### config.mk
export PLATFORM = ihp-sg13g2
export DESIGN_NAME = record_serializer
export DESIGN_NICKNAME = d
export VERILOG_FILES = /design/src/rtl/record_pkg.sv /design/src/rtl/record_xor_reduce.sv /design/src/rtl/record_serializer.sv
export SDC_FILE = /design/constraint.sdc
export NUM_CORES = 1
export LEC_CHECK = 0
export BUFFER_PORTS_ARGS = -buffer_cell sg13g2_buf_4
export CORE_MARGIN = 30
export CORE_UTILIZATION = 55
export DETAILED_ROUTE_END_ITERATION = 8
export PLACE_DENSITY_LB_ADDON = 0.2
export SETUP_SLACK_MARGIN = 0.1
export SLEW_MARGIN = 0
export SYNTH_ARGS = -nofsm -noshare
export SYNTH_HDL_FRONTEND = slang
export SYNTH_SLANG_ARGS = --single-unit
### constraint.sdc
create_clock -name clk -period 1.48 [get_ports clk]
set_input_delay 0.222 -clock clk [delete_from_list [all_inputs] [get_ports clk]]
set_output_delay 0.222 -clock clk [all_outputs]
set_load 0.005 [all_outputs]
### src/rtl/record_pkg.sv
// Shared types and constants for the record serializer.
package record_pkg;

  localparam int unsigned DEFAULT_RECORD_SIZE_BYTES = 16;
  localparam int unsigned BYTE_W = 8;

  typedef enum logic [1:0] {
    IDLE,
    REQ,
    SEND,
    CSUM
  } ser_state_t;

  typedef logic [DEFAULT_RECORD_SIZE_BYTES*BYTE_W-1:0] record_t;

endpackage

### src/rtl/record_xor_reduce.sv
// Combinational byte-wise XOR of a whole record, used as the frame checksum.
module record_xor_reduce
  import record_pkg::*;
#(
  parameter int unsigned NUM_BYTES = DEFAULT_RECORD_SIZE_BYTES
) (
  input  logic [NUM_BYTES*BYTE_W-1:0] data,
  output logic [BYTE_W-1:0]           csum
);

  always_comb begin
    csum = '0;
    for (int i = 0; i < NUM_BYTES; i++) begin
      csum = csum ^ data[i*BYTE_W +: BYTE_W];
    end
  end

endmodule

### src/rtl/record_serializer.sv
// Requests a record from the record FIFO and emits it LSB byte first on a valid/ready stream.
// Define RECORD_CHECKSUM_EN to append an XOR checksum byte to every frame.
module record_serializer
  import record_pkg::*;
#(
  parameter int unsigned RECORD_SIZE_BYTES = DEFAULT_RECORD_SIZE_BYTES,
  parameter int unsigned IDX_W             = $clog2(RECORD_SIZE_BYTES + 1),
  parameter int unsigned COUNT_W           = 16
) (
  input  logic                                clk,
  input  logic                                rst,
  input  logic                                rec_available,
  output logic                                rec_request,
  input  logic                                rec_ready,
  input  logic [RECORD_SIZE_BYTES*BYTE_W-1:0] rec_data,
  output logic [BYTE_W-1:0]                   out_byte,
  output logic                                out_valid,
  input  logic                                out_ready,
  output logic                                out_last,
  output logic                                busy,
  output logic [COUNT_W-1:0]                  rec_count
);

  localparam int unsigned RecW = RECORD_SIZE_BYTES * BYTE_W;
  localparam logic [IDX_W-1:0] LastIdx = IDX_W'(RECORD_SIZE_BYTES - 1);

  ser_state_t         state_q, state_d;
  logic [IDX_W-1:0]   idx_q, idx_d;
  logic [RecW-1:0]    shreg_q, shreg_d;
  logic [COUNT_W-1:0] count_q, count_d;
  logic               req_q, req_d;
  logic               valid_q, valid_d;
  logic               last_q, last_d;
  logic               busy_q, busy_d;

`ifdef RECORD_CHECKSUM_EN
  logic [BYTE_W-1:0] csum_q, csum_d, csum_calc;

  record_xor_reduce #(
    .NUM_BYTES(RECORD_SIZE_BYTES)
  ) u_xor (
    .data(rec_data),
    .csum(csum_calc)
  );
`endif

  always_comb begin
    state_d = state_q;
    idx_d   = idx_q;
    shreg_d = shreg_q;
    count_d = count_q;
`ifdef RECORD_CHECKSUM_EN
    csum_d  = csum_q;
`endif
    unique case (state_q)
      IDLE: begin
        if (rec_available) state_d = REQ;
      end
      REQ: begin
        if (rec_ready) begin
          shreg_d = rec_data;
          idx_d   = '0;
          state_d = SEND;
`ifdef RECORD_CHECKSUM_EN
          csum_d  = csum_calc;
`endif
        end
      end
      SEND: begin
        // out_valid is always high here, so out_ready alone marks a transfer.
        if (out_ready) begin
          shreg_d = shreg_q >> BYTE_W;
          idx_d   = idx_q + 1'b1;
          if (idx_q == LastIdx) begin
            idx_d = '0;
`ifdef RECORD_CHECKSUM_EN
            shreg_d = RecW'(csum_q);
            state_d = CSUM;
`else
            count_d = count_q + 1'b1;
            state_d = IDLE;
`endif
          end
        end
      end
`ifdef RECORD_CHECKSUM_EN
      CSUM: begin
        if (out_ready) begin
          shreg_d = '0;
          count_d = count_q + 1'b1;
          state_d = IDLE;
        end
      end
`endif
      default: state_d = IDLE;
    endcase

    req_d   = (state_d == REQ);
    valid_d = (state_d == SEND) || (state_d == CSUM);
    busy_d  = (state_d != IDLE);
`ifdef RECORD_CHECKSUM_EN
    last_d  = (state_d == CSUM);
`else
    last_d  = (state_d == SEND) && (idx_d == LastIdx);
`endif
  end

  always_ff @(posedge clk or negedge rst) begin
    if (!rst) begin
      state_q <= IDLE;
      idx_q   <= '0;
      shreg_q <= '0;
      count_q <= '0;
      req_q   <= 1'b0;
      valid_q <= 1'b0;
      last_q  <= 1'b0;
      busy_q  <= 1'b0;
    end else begin
      state_q <= state_d;
      idx_q   <= idx_d;
      shreg_q <= shreg_d;
      count_q <= count_d;
      req_q   <= req_d;
      valid_q <= valid_d;
      last_q  <= last_d;
      busy_q  <= busy_d;
    end
  end

`ifdef RECORD_CHECKSUM_EN
  always_ff @(posedge clk or negedge rst) begin
    if (!rst) csum_q <= '0;
    else      csum_q <= csum_d;
  end
`endif

  assign rec_request = req_q;
  assign out_byte    = shreg_q[BYTE_W-1:0];
  assign out_valid   = valid_q;
  assign out_last    = last_q;
  assign busy        = busy_q;
  assign rec_count   = count_q;

endmodule

==> reports/results.env, run 1 <==
DIEAREA_UM2=46800
POWER.STATIC_LEAKAGE_nW=589
POSTSYNTHAREAPERCELL_UM2=24.9
WORST_HOLD_PATH_TYPE='primary input to flop'
FAILED_CHECKS='fanout limit'
CTS_SINKS=153
SYNTH.YOSYS.WARNINGS=1
REGISTER_AREA_UM2=7500
DRV.MAX_CAP_VIOLATION_COUNT=0
SYNTH_CELL_TYPE_COUNT=30
SETUP_VIOLATIONS=0
OUTCOME='finished, violations left'
POWERDENSITY_nW_PER_UM2=1010
PLACE_WS_NS=0.174
FLOORPLAN.IO_PINS=161
FIN_NETS=921
ANTENNA_FOUND_INITIAL=0
STARTING_DRT_DRC_COUNT=184
DETAIL_ROUTE.VIAS_PER_CELL=5.99
FILLER_CELLS_INSERTED=963
CRITICAL_PATH.STARTPOINT_TYPE='flop'
PIN_COUNT_OF_THE_BIGGEST_NET_ENTERING_GLOBAL_ROUTING=17
CP_MAX_FO=6
CLOCK_TREE.ROOT_CELL='sg13g2_buf_8'
FIRST_GLOBAL_VIAS=5392
POST_SYNTHESIS_SEQUENTIAL_AREA_RATIO=0.558
POSTCTSHOLDBUFS=0
STDCELL_AREA_UM2=17500
GRT_SETUP_UNREPAIRED='false'
PORTBUFFERS=160
MULTI_INPUT_COMB_AREA_UM2=5350
MAX-CLOCK-PATH-BUFFERS=3
NETLIST_INSTANCES=540
HOLD_START='rec_data[127]'
SYNTH_AREA_LEADER_CELL='sg13g2_dfrbpq_1'
STARTPOINT='rec_count[1]'
CTS-HTREE-LEVELS=5
VIAS=4754
SYNTH_AREA_LEADERS='sg13g2_dfrbpq_1 (56%), sg13g2_mux2_1 (33%), sg13g2_buf_4 (1.7%), sg13g2_xor2_1 (0.97%), sg13g2_buf_2 (0.94%)'
MAX_SLEW_MARGIN=0.870
INITIAL_CORE_UTIL=0.556
CLKLATENCYLATEPIN_NS=0.38
NUM_ANTENNA_CELLS=0
DRIVE_GT1_FRAC=0.298
WORST_SLEW_PIN_SLEW_NS=0.326
GRT_PASS1_WL_UM=39700
CRITICALPATHCATEGORY='flop to flop'
REG2REG_FROM='rec_count[1]'
AVGROUTEDWIREPERCELL_UM=33.0
CRITPATHCAPTURETYPE='flop'
HPWL_UM=20900
HOLD_VIOL_FINAL=0
FINAL.SETUP.TNS_NS=0
POST-ROUTE-DRC-COUNT=0
POWER.TOTAL_mW=17.7
TOTAL_NUMBER_OF_TAP_CELLS=0
GRTUSAGETOTAL=0.0743
CTS_TREE='built'
DR.PASS1.ITERS=4
SYNTHESIS.NETS=673
DRTANTENNAVIOLNETS=0
NETLIST_AREA_UM2=13400
CRIT_PATH_REQUIRED_TIME_NS=1.72
DP.CELLS=737
SETUP_SLACK_NS=0.239
POST-ROUTE-PERIOD-UTIL=0.838
DRV_FANOUT=1
GRT-OVFL-TOTAL=0
FINAL_CELL_COUNT_NO_FILL=793
POSTPLACECELLAREA_UM2=15900
SLEW_VIOLATIONS=0
DIE-HEIGHT_UM=216
CLK_PIN_SLEW_WORST_PATHS_NS=0.03
DETAIL_ROUTE.WIRELENGTH_UM=26200
FINAL.MIN_CLOCK_PERIOD_NS=1.24
SYNTH.FF_LATCH_COUNT=153
COREAREA_UM2=24200
SKEW_NS=0.0139
ARRIVAL_NS=1.48
GLOBALPLACE.CONGESTION=0.546
AREA.GROWTH.SYNTH_TO_FINAL_PCT=30.1
NUMCTSBUFFERS=49
SYNTH_LARGEST_TYPE_AREA_FRACTION=0.558
IRDROPWORSTVDD_V=0.0165
FLOORPLAN.DIE.WIDTH_UM=216
FP-ROW-COUNT=41
MAX_CLOCK_FREQ_MHz=806
-- cells in the mapped netlist, drive strengths merged --
cell / count
and3: 1
dfrbpq: 153
nand2b: 3
nand2: 8
xor2: 9
a21o: 2
nand4: 5
nor4: 6
and4: 2
nor2b: 1
or3: 1
buf: 45
or2: 3
o21ai: 5
mux2: 241
xnor2: 8
nor3: 8
a21oi: 2
nand3b: 5
a22oi: 8
and2: 2
nand3: 6
inv: 11
nor2: 5
-- metal layers --
layer   part of all wire  routed length [um]  track usage
Metal2              0.56               14600        0.189
Metal3              0.44               11400        0.116
Metal4            0.0066                 173            0
Metal5                 0                   0            0
-- cell families after synthesis --
group | share of synthesized area
and+or+nand+nor | 0.0413
muxes | 0.325
DFF | 0.558
buffers and inverters | 0.0445
AOI/OAI and AO/OA | 0.0131
xor gates and xnor gates | 0.0184
-- flip-flops by register name, indices dropped and copies added (netlist names) --
signal and count:
out_last 1, shreg_q 128, busy 1, state_q 2
idx_q 5, rec_count 16
-- power breakdown --
group	internal (mW)	switching, mW
combinational	2.88	1.42
sequential	8.11	0.650
clock	3.22	1.39
total	14.2	3.46
-- layout make-up --
type                    count  share of cell area
clock inverters             7             0.00218
inverters                  11             0.00342
repair buffers            242               0.174
multi-input cells         331               0.306
clock buffers              49              0.0860
flip-flops and latches    153               0.429
-- what timing repair did --
action / CTS / global route
setup buffers: 0 / 0
resized for setup: 0 / 1
endpoints found under the setup margin: 0 / 2
-- per-stage QoR --
stage / hold WS, ns / utilization
detailed placement: 0.281 / 0.660
global placement: 0.271 / 0.660
floorplan: 0.264 / -
finish: 0.0484 / 0.723
CTS: 0.0243 / 0.723
global route: 0.0387 / 0.723
-- cell usage in the layout, fill, tap and decap left out --
| master | Yosys | final |
|---|---|---|
| sg13g2_or3_1 | 1 | 1 |
| sg13g2_xnor2_1 | 8 | 8 |
| sg13g2_nand2b_1 | 3 | 3 |
| sg13g2_nand2_1 | 7 | 7 |
| sg13g2_buf_2 | 14 | 17 |
| sg13g2_xor2_1 | 9 | 9 |
| sg13g2_and2_1 | 2 | 2 |
| sg13g2_nor2b_1 | 1 | 1 |
| sg13g2_nor2_1 | 5 | 5 |
| sg13g2_a21oi_1 | 2 | 2 |
| sg13g2_buf_8 | 2 | 37 |
| sg13g2_buf_1 | 12 | 57 |
| sg13g2_a22oi_1 | 8 | 8 |
| sg13g2_nand3b_1 | 5 | 5 |
| sg13g2_mux2_1 | 241 | 241 |
| sg13g2_inv_1 | 11 | 18 |
| sg13g2_nand3_1 | 6 | 6 |
| sg13g2_or2_1 | 3 | 3 |
| sg13g2_dfrbpq_1 | 153 | 153 |
| sg13g2_buf_4 | 16 | 164 |
| sg13g2_nor4_1 | 5 | 5 |
| sg13g2_nand2_2 | 1 | 1 |
| sg13g2_nor4_2 | 1 | 1 |
| sg13g2_and3_1 | 1 | 1 |
| sg13g2_nand4_1 | 5 | 5 |
| sg13g2_a21o_1 | 2 | 2 |
| sg13g2_and4_1 | 2 | 2 |
| sg13g2_buf_16 | 1 | 16 |
| sg13g2_o21ai_1 | 5 | 5 |
| sg13g2_nor3_1 | 8 | 8 |
-- worst max-delay path, stage by stage (launching register included) --
cell	delay, ns
sg13g2_dfrbpq_1	0.24
sg13g2_and4_1	0.22
sg13g2_nand3b_1	0.24
sg13g2_buf_1	0.15
sg13g2_nor3_1	0.14
sg13g2_xor2_1	0.12
-- final timing paths --
| check | depth (start not counted) | slack [ns] | endpoint |
|---|---|---|---|
| worst max-delay path | 5 | 0.24 | rec_count[10] |
| worst min-delay path | 3 | 0.05 | shreg_q[127] |
| worst max register to register | 5 | 0.24 | rec_count[10] |
| worst min register to register | 1 | 0.29 | rec_count[15] |
| max in group asynchronous | 3 | 0.94 | rec_count[11] |
| min in group asynchronous | 1 | 0.09 | idx_q[2] |
Power figures use the tool's default switching activity.
==> run 2, diff against run 1 <==
CORE_UTILIZATION = 50   (was 55)
clock period = 1.04 ns   (was 1.48 ns; I/O delays follow)
==> run 2 against run 1 <==
  * The flow finishes with violations (fanout limit, setup timing)
  * Via count rose by 8.6%
  * Non-clock buffer count rose by 73
  * Flip-flop and latch count unchanged
  * Critical endpoint is now rec_count[7]
==> reports/results.env, run 2 (same netlist as run 1, synthesis figures left out) <==
SETUP_VIOLATIONS=97
CRITICAL_PATH.STARTPOINT_TYPE='flop'
CTS-HTREE-LEVELS=5
PLACE_WS_NS=-0.0562
DETAIL_ROUTE.VIAS_PER_CELL=5.94
SLEW_VIOLATIONS=0
FLOORPLAN.DIE.WIDTH_UM=224
CP_MAX_FO=6
DR.PASS1.ITERS=4
MOSTFREQUENTLAYOUTCELL='sg13g2_mux2_1'
MAX-CLOCK-PATH-BUFFERS=3
NUMCTSBUFFERS=49
FAILED_CHECKS='fanout limit, setup timing'
PORTBUFFERS=160
HOLD_VIOL_FINAL=0
GLOBALPLACE.CONGESTION=0.556
LARGEST_REGISTER_FFS=128
POSTPLACECELLAREA_UM2=16800
FP-ROW-COUNT=43
NUM_ANTENNA_CELLS=0
SETUP_SLACK_NS=-0.0552
TOTAL_NUMBER_OF_TAP_CELLS=0
DRIVE_GT1_FRAC=0.381
CRITPATHCAPTURETYPE='flop'
CTS_TREE='built'
WORST_SLEW_PIN_SLEW_NS=0.240
CLOCK_TREE.ROOT_CELL='sg13g2_buf_8'
STARTING_DRT_DRC_COUNT=281
CRIT_PATH_REQUIRED_TIME_NS=1.29
CRITICALPATHCATEGORY='flop to flop'
HPWL_UM=22200
DETAIL_ROUTE.WIRELENGTH_UM=29000
FIRST_GLOBAL_VIAS=5776
POST-ROUTE-PERIOD-UTIL=1.05
FINAL_CELL_MIX='sg13g2_mux2_1 (241), sg13g2_buf_4 (165), sg13g2_dfrbpq_1 (142), sg13g2_buf_8 (65), sg13g2_buf_1 (53)'
CTS_SINKS=153
VIAS=5161
PIN_COUNT_OF_THE_BIGGEST_NET_ENTERING_GLOBAL_ROUTING=17
GRT_SETUP_UNREPAIRED='true'
ANTENNA_FOUND_INITIAL=0
POWERDENSITY_nW_PER_UM2=1400
DRV_FANOUT=1
CLK_PIN_SLEW_WORST_PATHS_NS=0.02
CLKLATENCYLATEPIN_NS=0.37
DRV.MAX_CAP_VIOLATION_COUNT=0
POWER.TOTAL_mW=27.6
FLOORPLAN.IO_PINS=161
FIN_NETS=994
MAX_SLEW_MARGIN=0.904
IRDROPWORSTVDD_V=0.0104
SKEW_NS=0.00689
DRTANTENNAVIOLNETS=0
COREAREA_UM2=26600
FINAL.MIN_CLOCK_PERIOD_NS=1.10
GRT_PASS1_WL_UM=42800
POSTLAYOUTCOREUTIL=0.742
FILLER_CELLS_INSERTED=1008
MAX_CLOCK_FREQ_MHz=913
AVGROUTEDWIREPERCELL_UM=33.4
GRTUSAGETOTAL=0.0751
GRT-OVFL-TOTAL=0
WORST_HOLD_PATH_TYPE='primary input to flop'
POST-ROUTE-DRC-COUNT=0
MAX_FLOP_REGISTER='shreg_q'
DIEAREA_UM2=50200
INITIAL_CORE_UTIL=0.505
POWER.STATIC_LEAKAGE_nW=662
AREA.GROWTH.SYNTH_TO_FINAL_PCT=46.9
OUTCOME='finished, violations left'
STDCELL_AREA_UM2=19700
ARRIVAL_NS=1.34
DIE-HEIGHT_UM=224
## run 2: cell count changes in the layout (fill, tap and decap cells not counted), sizes merged
| cell | before | now |
|---|---|---|
| buf | 291 | 356 |
| dlygate4sd3 | 0 | 11 |
## run 2: area by class of cell
| class | count | area [um^2] | area share |
|---|---|---|---|
| Clock buffer | 52 | 1530 | 0.0773 |
| Clock inverter | 7 | 38.1 | 0.00193 |
| Inverter | 11 | 59.9 | 0.00303 |
| Multi-Input combinational cell | 331 | 5450 | 0.276 |
| Sequential cell | 153 | 7520 | 0.381 |
| Timing Repair Buffer | 315 | 5150 | 0.261 |
## run 2: critical path: stages, from the launching register on
cell             delay, ns
sg13g2_dfrbpq_2       0.19
sg13g2_buf_2          0.08
sg13g2_nand3b_1       0.13
sg13g2_buf_2          0.11
sg13g2_nor4_2         0.09
sg13g2_buf_2          0.14
sg13g2_nand4_1        0.12
sg13g2_xnor2_1        0.12
## run 2: worst paths after layout
kind                                from             to  depth (start not counted)  slack [ns]
max                           state_q[0]   rec_count[7]                          7       -0.06
min                            out_ready       idx_q[1]                          3        0.03
max reg2reg                   state_q[0]   rec_count[7]                          7       -0.06
min reg2reg                rec_count[15]  rec_count[15]                          1        0.30
max in group asynchronous            rst       idx_q[1]                          4        0.46
min in group asynchronous            rst    shreg_q[99]                          2        0.11
## run 2: routing by layer
metal / part of all wire / vias up / GRT usage / routed length, um
Metal1: - / 2719 / - / -
Metal5: 0 / - / 0 / 0
Metal3: 0.43 / 38 / 0.120 / 12600
Metal4: 0.0099 / 0 / 0 / 286
Metal2: 0.56 / 2404 / 0.187 / 16100
## run 2: repair_timing
item | 4_1_cts | 5_1_grt
pin swaps | 19 | 12
endpoints found under the setup margin | 153 | 161
hold buffers | 8 | 3
gates resized for setup | 65 | 25
endpoints found under the hold margin | 8 | 3
setup buffers | 22 | 4
## run 2: per-stage QoR
stage | TNS, ns | hold slack, ns | std cells
floorplan | 0 | 0.253 | 540
global placement | -0.426 | 0.272 | 770
detailed placement | -1.32 | 0.284 | 773
CTS | 0 | 0.000738 | 862
global route | -5.59 | 0.0275 | 869
finish | -0.876 | 0.0291 | 869
## run 2: power breakdown
group          internal (mW)  switching, mW
combinational           6.04           2.45
sequential              11.6          0.954
clock                   4.61           2.01
==> run 3, diff against run 2 <==
GPL_TIMING_DRIVEN = 0   (was unset)
TNS_END_PERCENT = 10   (was unset)
==> run 3 against run 2 <==
  * The run still ends with fanout limit, setup timing unresolved
  * Setup slack worse by 0.079 ns
  * Die area stayed put
  * Largest cell class unchanged
  * Critical path depth is 2 higher
  * Critical endpoint is now shreg_q[44]
  * Sequential power hardly changed
  * Combinational power is 12% higher
  * Flip-flop and latch count stayed put
  * Via count is 0.48% higher
  * Register-to-register slack worse by 0.08 ns
  * First-iteration DRC count is 23% lower
==> reports/results.env, run 3 (same netlist as run 1, synthesis figures left out) <==
DIEAREA_UM2=50200
GLOBALPLACE.CONGESTION=0.572
DETAIL_ROUTE.WIRELENGTH_UM=30800
TOTAL_NUMBER_OF_TAP_CELLS=0
DR.PASS1.ITERS=4
FIN_NETS=975
MAX_CLOCK_FREQ_MHz=851
INITIAL_CORE_UTIL=0.505
POWERDENSITY_nW_PER_UM2=1430
POST-ROUTE-PERIOD-UTIL=1.13
DRV_FANOUT=1
CRIT_BUF_INV=6
POST-ROUTE-DRC-COUNT=0
SETUP_VIOLATIONS=126
WORST_SLEW_PIN_SLEW_NS=0.294
HOLD_VIOL_FINAL=0
MOSTFREQUENTLAYOUTCELL='sg13g2_mux2_1'
IRDROPWORSTVDD_V=0.0148
TIMING.CRITICAL_PATH.CELLS='buf_8 > nand2b_1 > buf_8 > buf_16 > buf_16 > buf_16 > buf_16 > mux2_1 > mux2_1'
CTS_TREE='built'
GRT_PASS1_WL_UM=44600
FINAL.SETUP.TNS_NS=-10.82
MULTI_INPUT_COMB_AREA_UM2=5460
ANTENNA_FOUND_INITIAL=0
STARTING_DRT_DRC_COUNT=216
SETUP_SLACK_NS=-0.135
CLK_PIN_SLEW_WORST_PATHS_NS=0.03
POWER.STATIC_LEAKAGE_nW=666
CP_TOP_DELAY_FAMILY='buffers and inverters'
CRITPATHSLOWESTCELL='sg13g2_dfrbpq_2'
DIE-HEIGHT_UM=224
NUMCTSBUFFERS=49
PLACE_WS_NS=-0.701
CLOCK_TREE.ROOT_CELL='sg13g2_buf_8'
FILLER_CELLS_INSERTED=934
SLEW_VIOLATIONS=0
LARGEST_REGISTER_FFS=128
POSTLAYOUTCOREUTIL=0.751
GRT-OVFL-TOTAL=0
DRIVE_GT1_FRAC=0.375
MAX_FLOP_REGISTER='shreg_q'
NUM_ANTENNA_CELLS=0
PIN_COUNT_OF_THE_BIGGEST_NET_ENTERING_GLOBAL_ROUTING=17
FIRST_GLOBAL_VIAS=5755
DETAIL_ROUTE.VIAS_PER_CELL=6.12
MAX-CLOCK-PATH-BUFFERS=3
FP-ROW-COUNT=43
VIAS=5186
PORTBUFFERS=159
CTS-HTREE-LEVELS=5
CTS_SINKS=153
CLKLATENCYLATEPIN_NS=0.37
FAILED_CHECKS='fanout limit, setup timing'
WORST_HOLD_PATH_TYPE='primary input to flop'
GRT_SETUP_UNREPAIRED='true'
CRITICAL_PATH.STARTPOINT_TYPE='flop'
FINAL.MIN_CLOCK_PERIOD_NS=1.17
DRTANTENNAVIOLNETS=0
MAX_SLEW_MARGIN=0.883
ARRIVAL_NS=1.42
HPWL_UM=23100
CRITPATHCAPTURETYPE='flop'
FINAL_CELL_MIX='sg13g2_mux2_1 (241), sg13g2_buf_4 (165), sg13g2_dfrbpq_1 (143), sg13g2_buf_8 (61), sg13g2_buf_16 (55)'
CRIT_PATH_REQUIRED_TIME_NS=1.29
CRIT_PATH_MAX_INCR_DELAY_NS=0.19
COREAREA_UM2=26600
AVGROUTEDWIREPERCELL_UM=36.3
SKEW_NS=0.00741
CPMOSTUSEDCELL='sg13g2_buf_16'
CP_MAX_FO=8
AREA.GROWTH.SYNTH_TO_FINAL_PCT=48.6
OUTCOME='finished, violations left'
CRITICALPATHCATEGORY='flop to flop'
REGISTER_AREA_UM2=7510
GRTUSAGETOTAL=0.0787
DRV.MAX_CAP_VIOLATION_COUNT=0
FLOORPLAN.DIE.WIDTH_UM=224
FLOORPLAN.IO_PINS=161
[run 3: cell count changes in the layout (fill, tap and decap cells not counted), sizes merged]
| cell | delta |
|---|---|
| buf | -20 |
| dlygate4sd3 | -1 |
[run 3: worst reg2reg max path: stages (launching register included)]
cell             delay, ns
sg13g2_dfrbpq_2       0.19
sg13g2_buf_8          0.08
sg13g2_nand2b_1       0.10
sg13g2_buf_8          0.10
sg13g2_buf_16         0.08
sg13g2_buf_16         0.09
sg13g2_buf_16         0.08
sg13g2_buf_16         0.08
sg13g2_mux2_1         0.14
sg13g2_mux2_1         0.13
[run 3: cell type report]
class / count / share of cell area
timing repair buffer: 251 / 0.213
clock inverter: 7 / 0.00191
sequential: 153 / 0.376
buffer: 45 / 0.0568
clock buffer: 50 / 0.0756
inverter: 11 / 0.00300
multi-input combinational: 331 / 0.273
[run 3: report_power, final]
part / switching [mW] / internal [mW] / total (mW)
Combinational: 2.76 / 6.74 / 9.50
Sequential: 0.898 / 11.6 / 12.5
Clock: 2.05 / 4.59 / 6.64
[run 3: through the flow]
stage	power [mW]	cells	instance area, um^2	hold slack (ns)
after floorplan	17.8	540	13900	0.253
after global placement	19.3	699	16200	0.270
after detailed placement	19.8	754	16600	0.278
after CTS	28.2	829	19500	0.00673
after global routing	29.6	848	20000	0.0146
final	28.6	848	20000	0.0240
[run 3: repair_timing]
action,CTS,global route
setup endpoints to repair,149,160
resized for setup,122,38
setup buffers,8,19
endpoints found under the hold margin,10,0
hold buffers,10,0
pin swaps,10,17
cloned,0,0
[run 3: metal layers]
metal   global-route usage  vias to the layer above  wire length (um)
Metal1                   -                     2682                 -
Metal2               0.199                     2443             17100
Metal3               0.124                       61             13400
Metal4                   0                        0               277
Metal5                   0                        -                 0
[run 3: path summary, 6_finish.rpt]
check	from	end	slack, ns	depth (start not counted)
worst max-delay path	state_q[0]	shreg_q[44]	-0.13	9
worst min-delay path	rec_ready	state_q[0]	0.02	3
worst max register to register	state_q[0]	shreg_q[44]	-0.13	9
worst min register to register	rec_count[15]	rec_count[15]	0.28	1
max in group asynchronous	rst	state_q[0]	0.17	5
min in group asynchronous	rst	shreg_q[8]	0.13	2
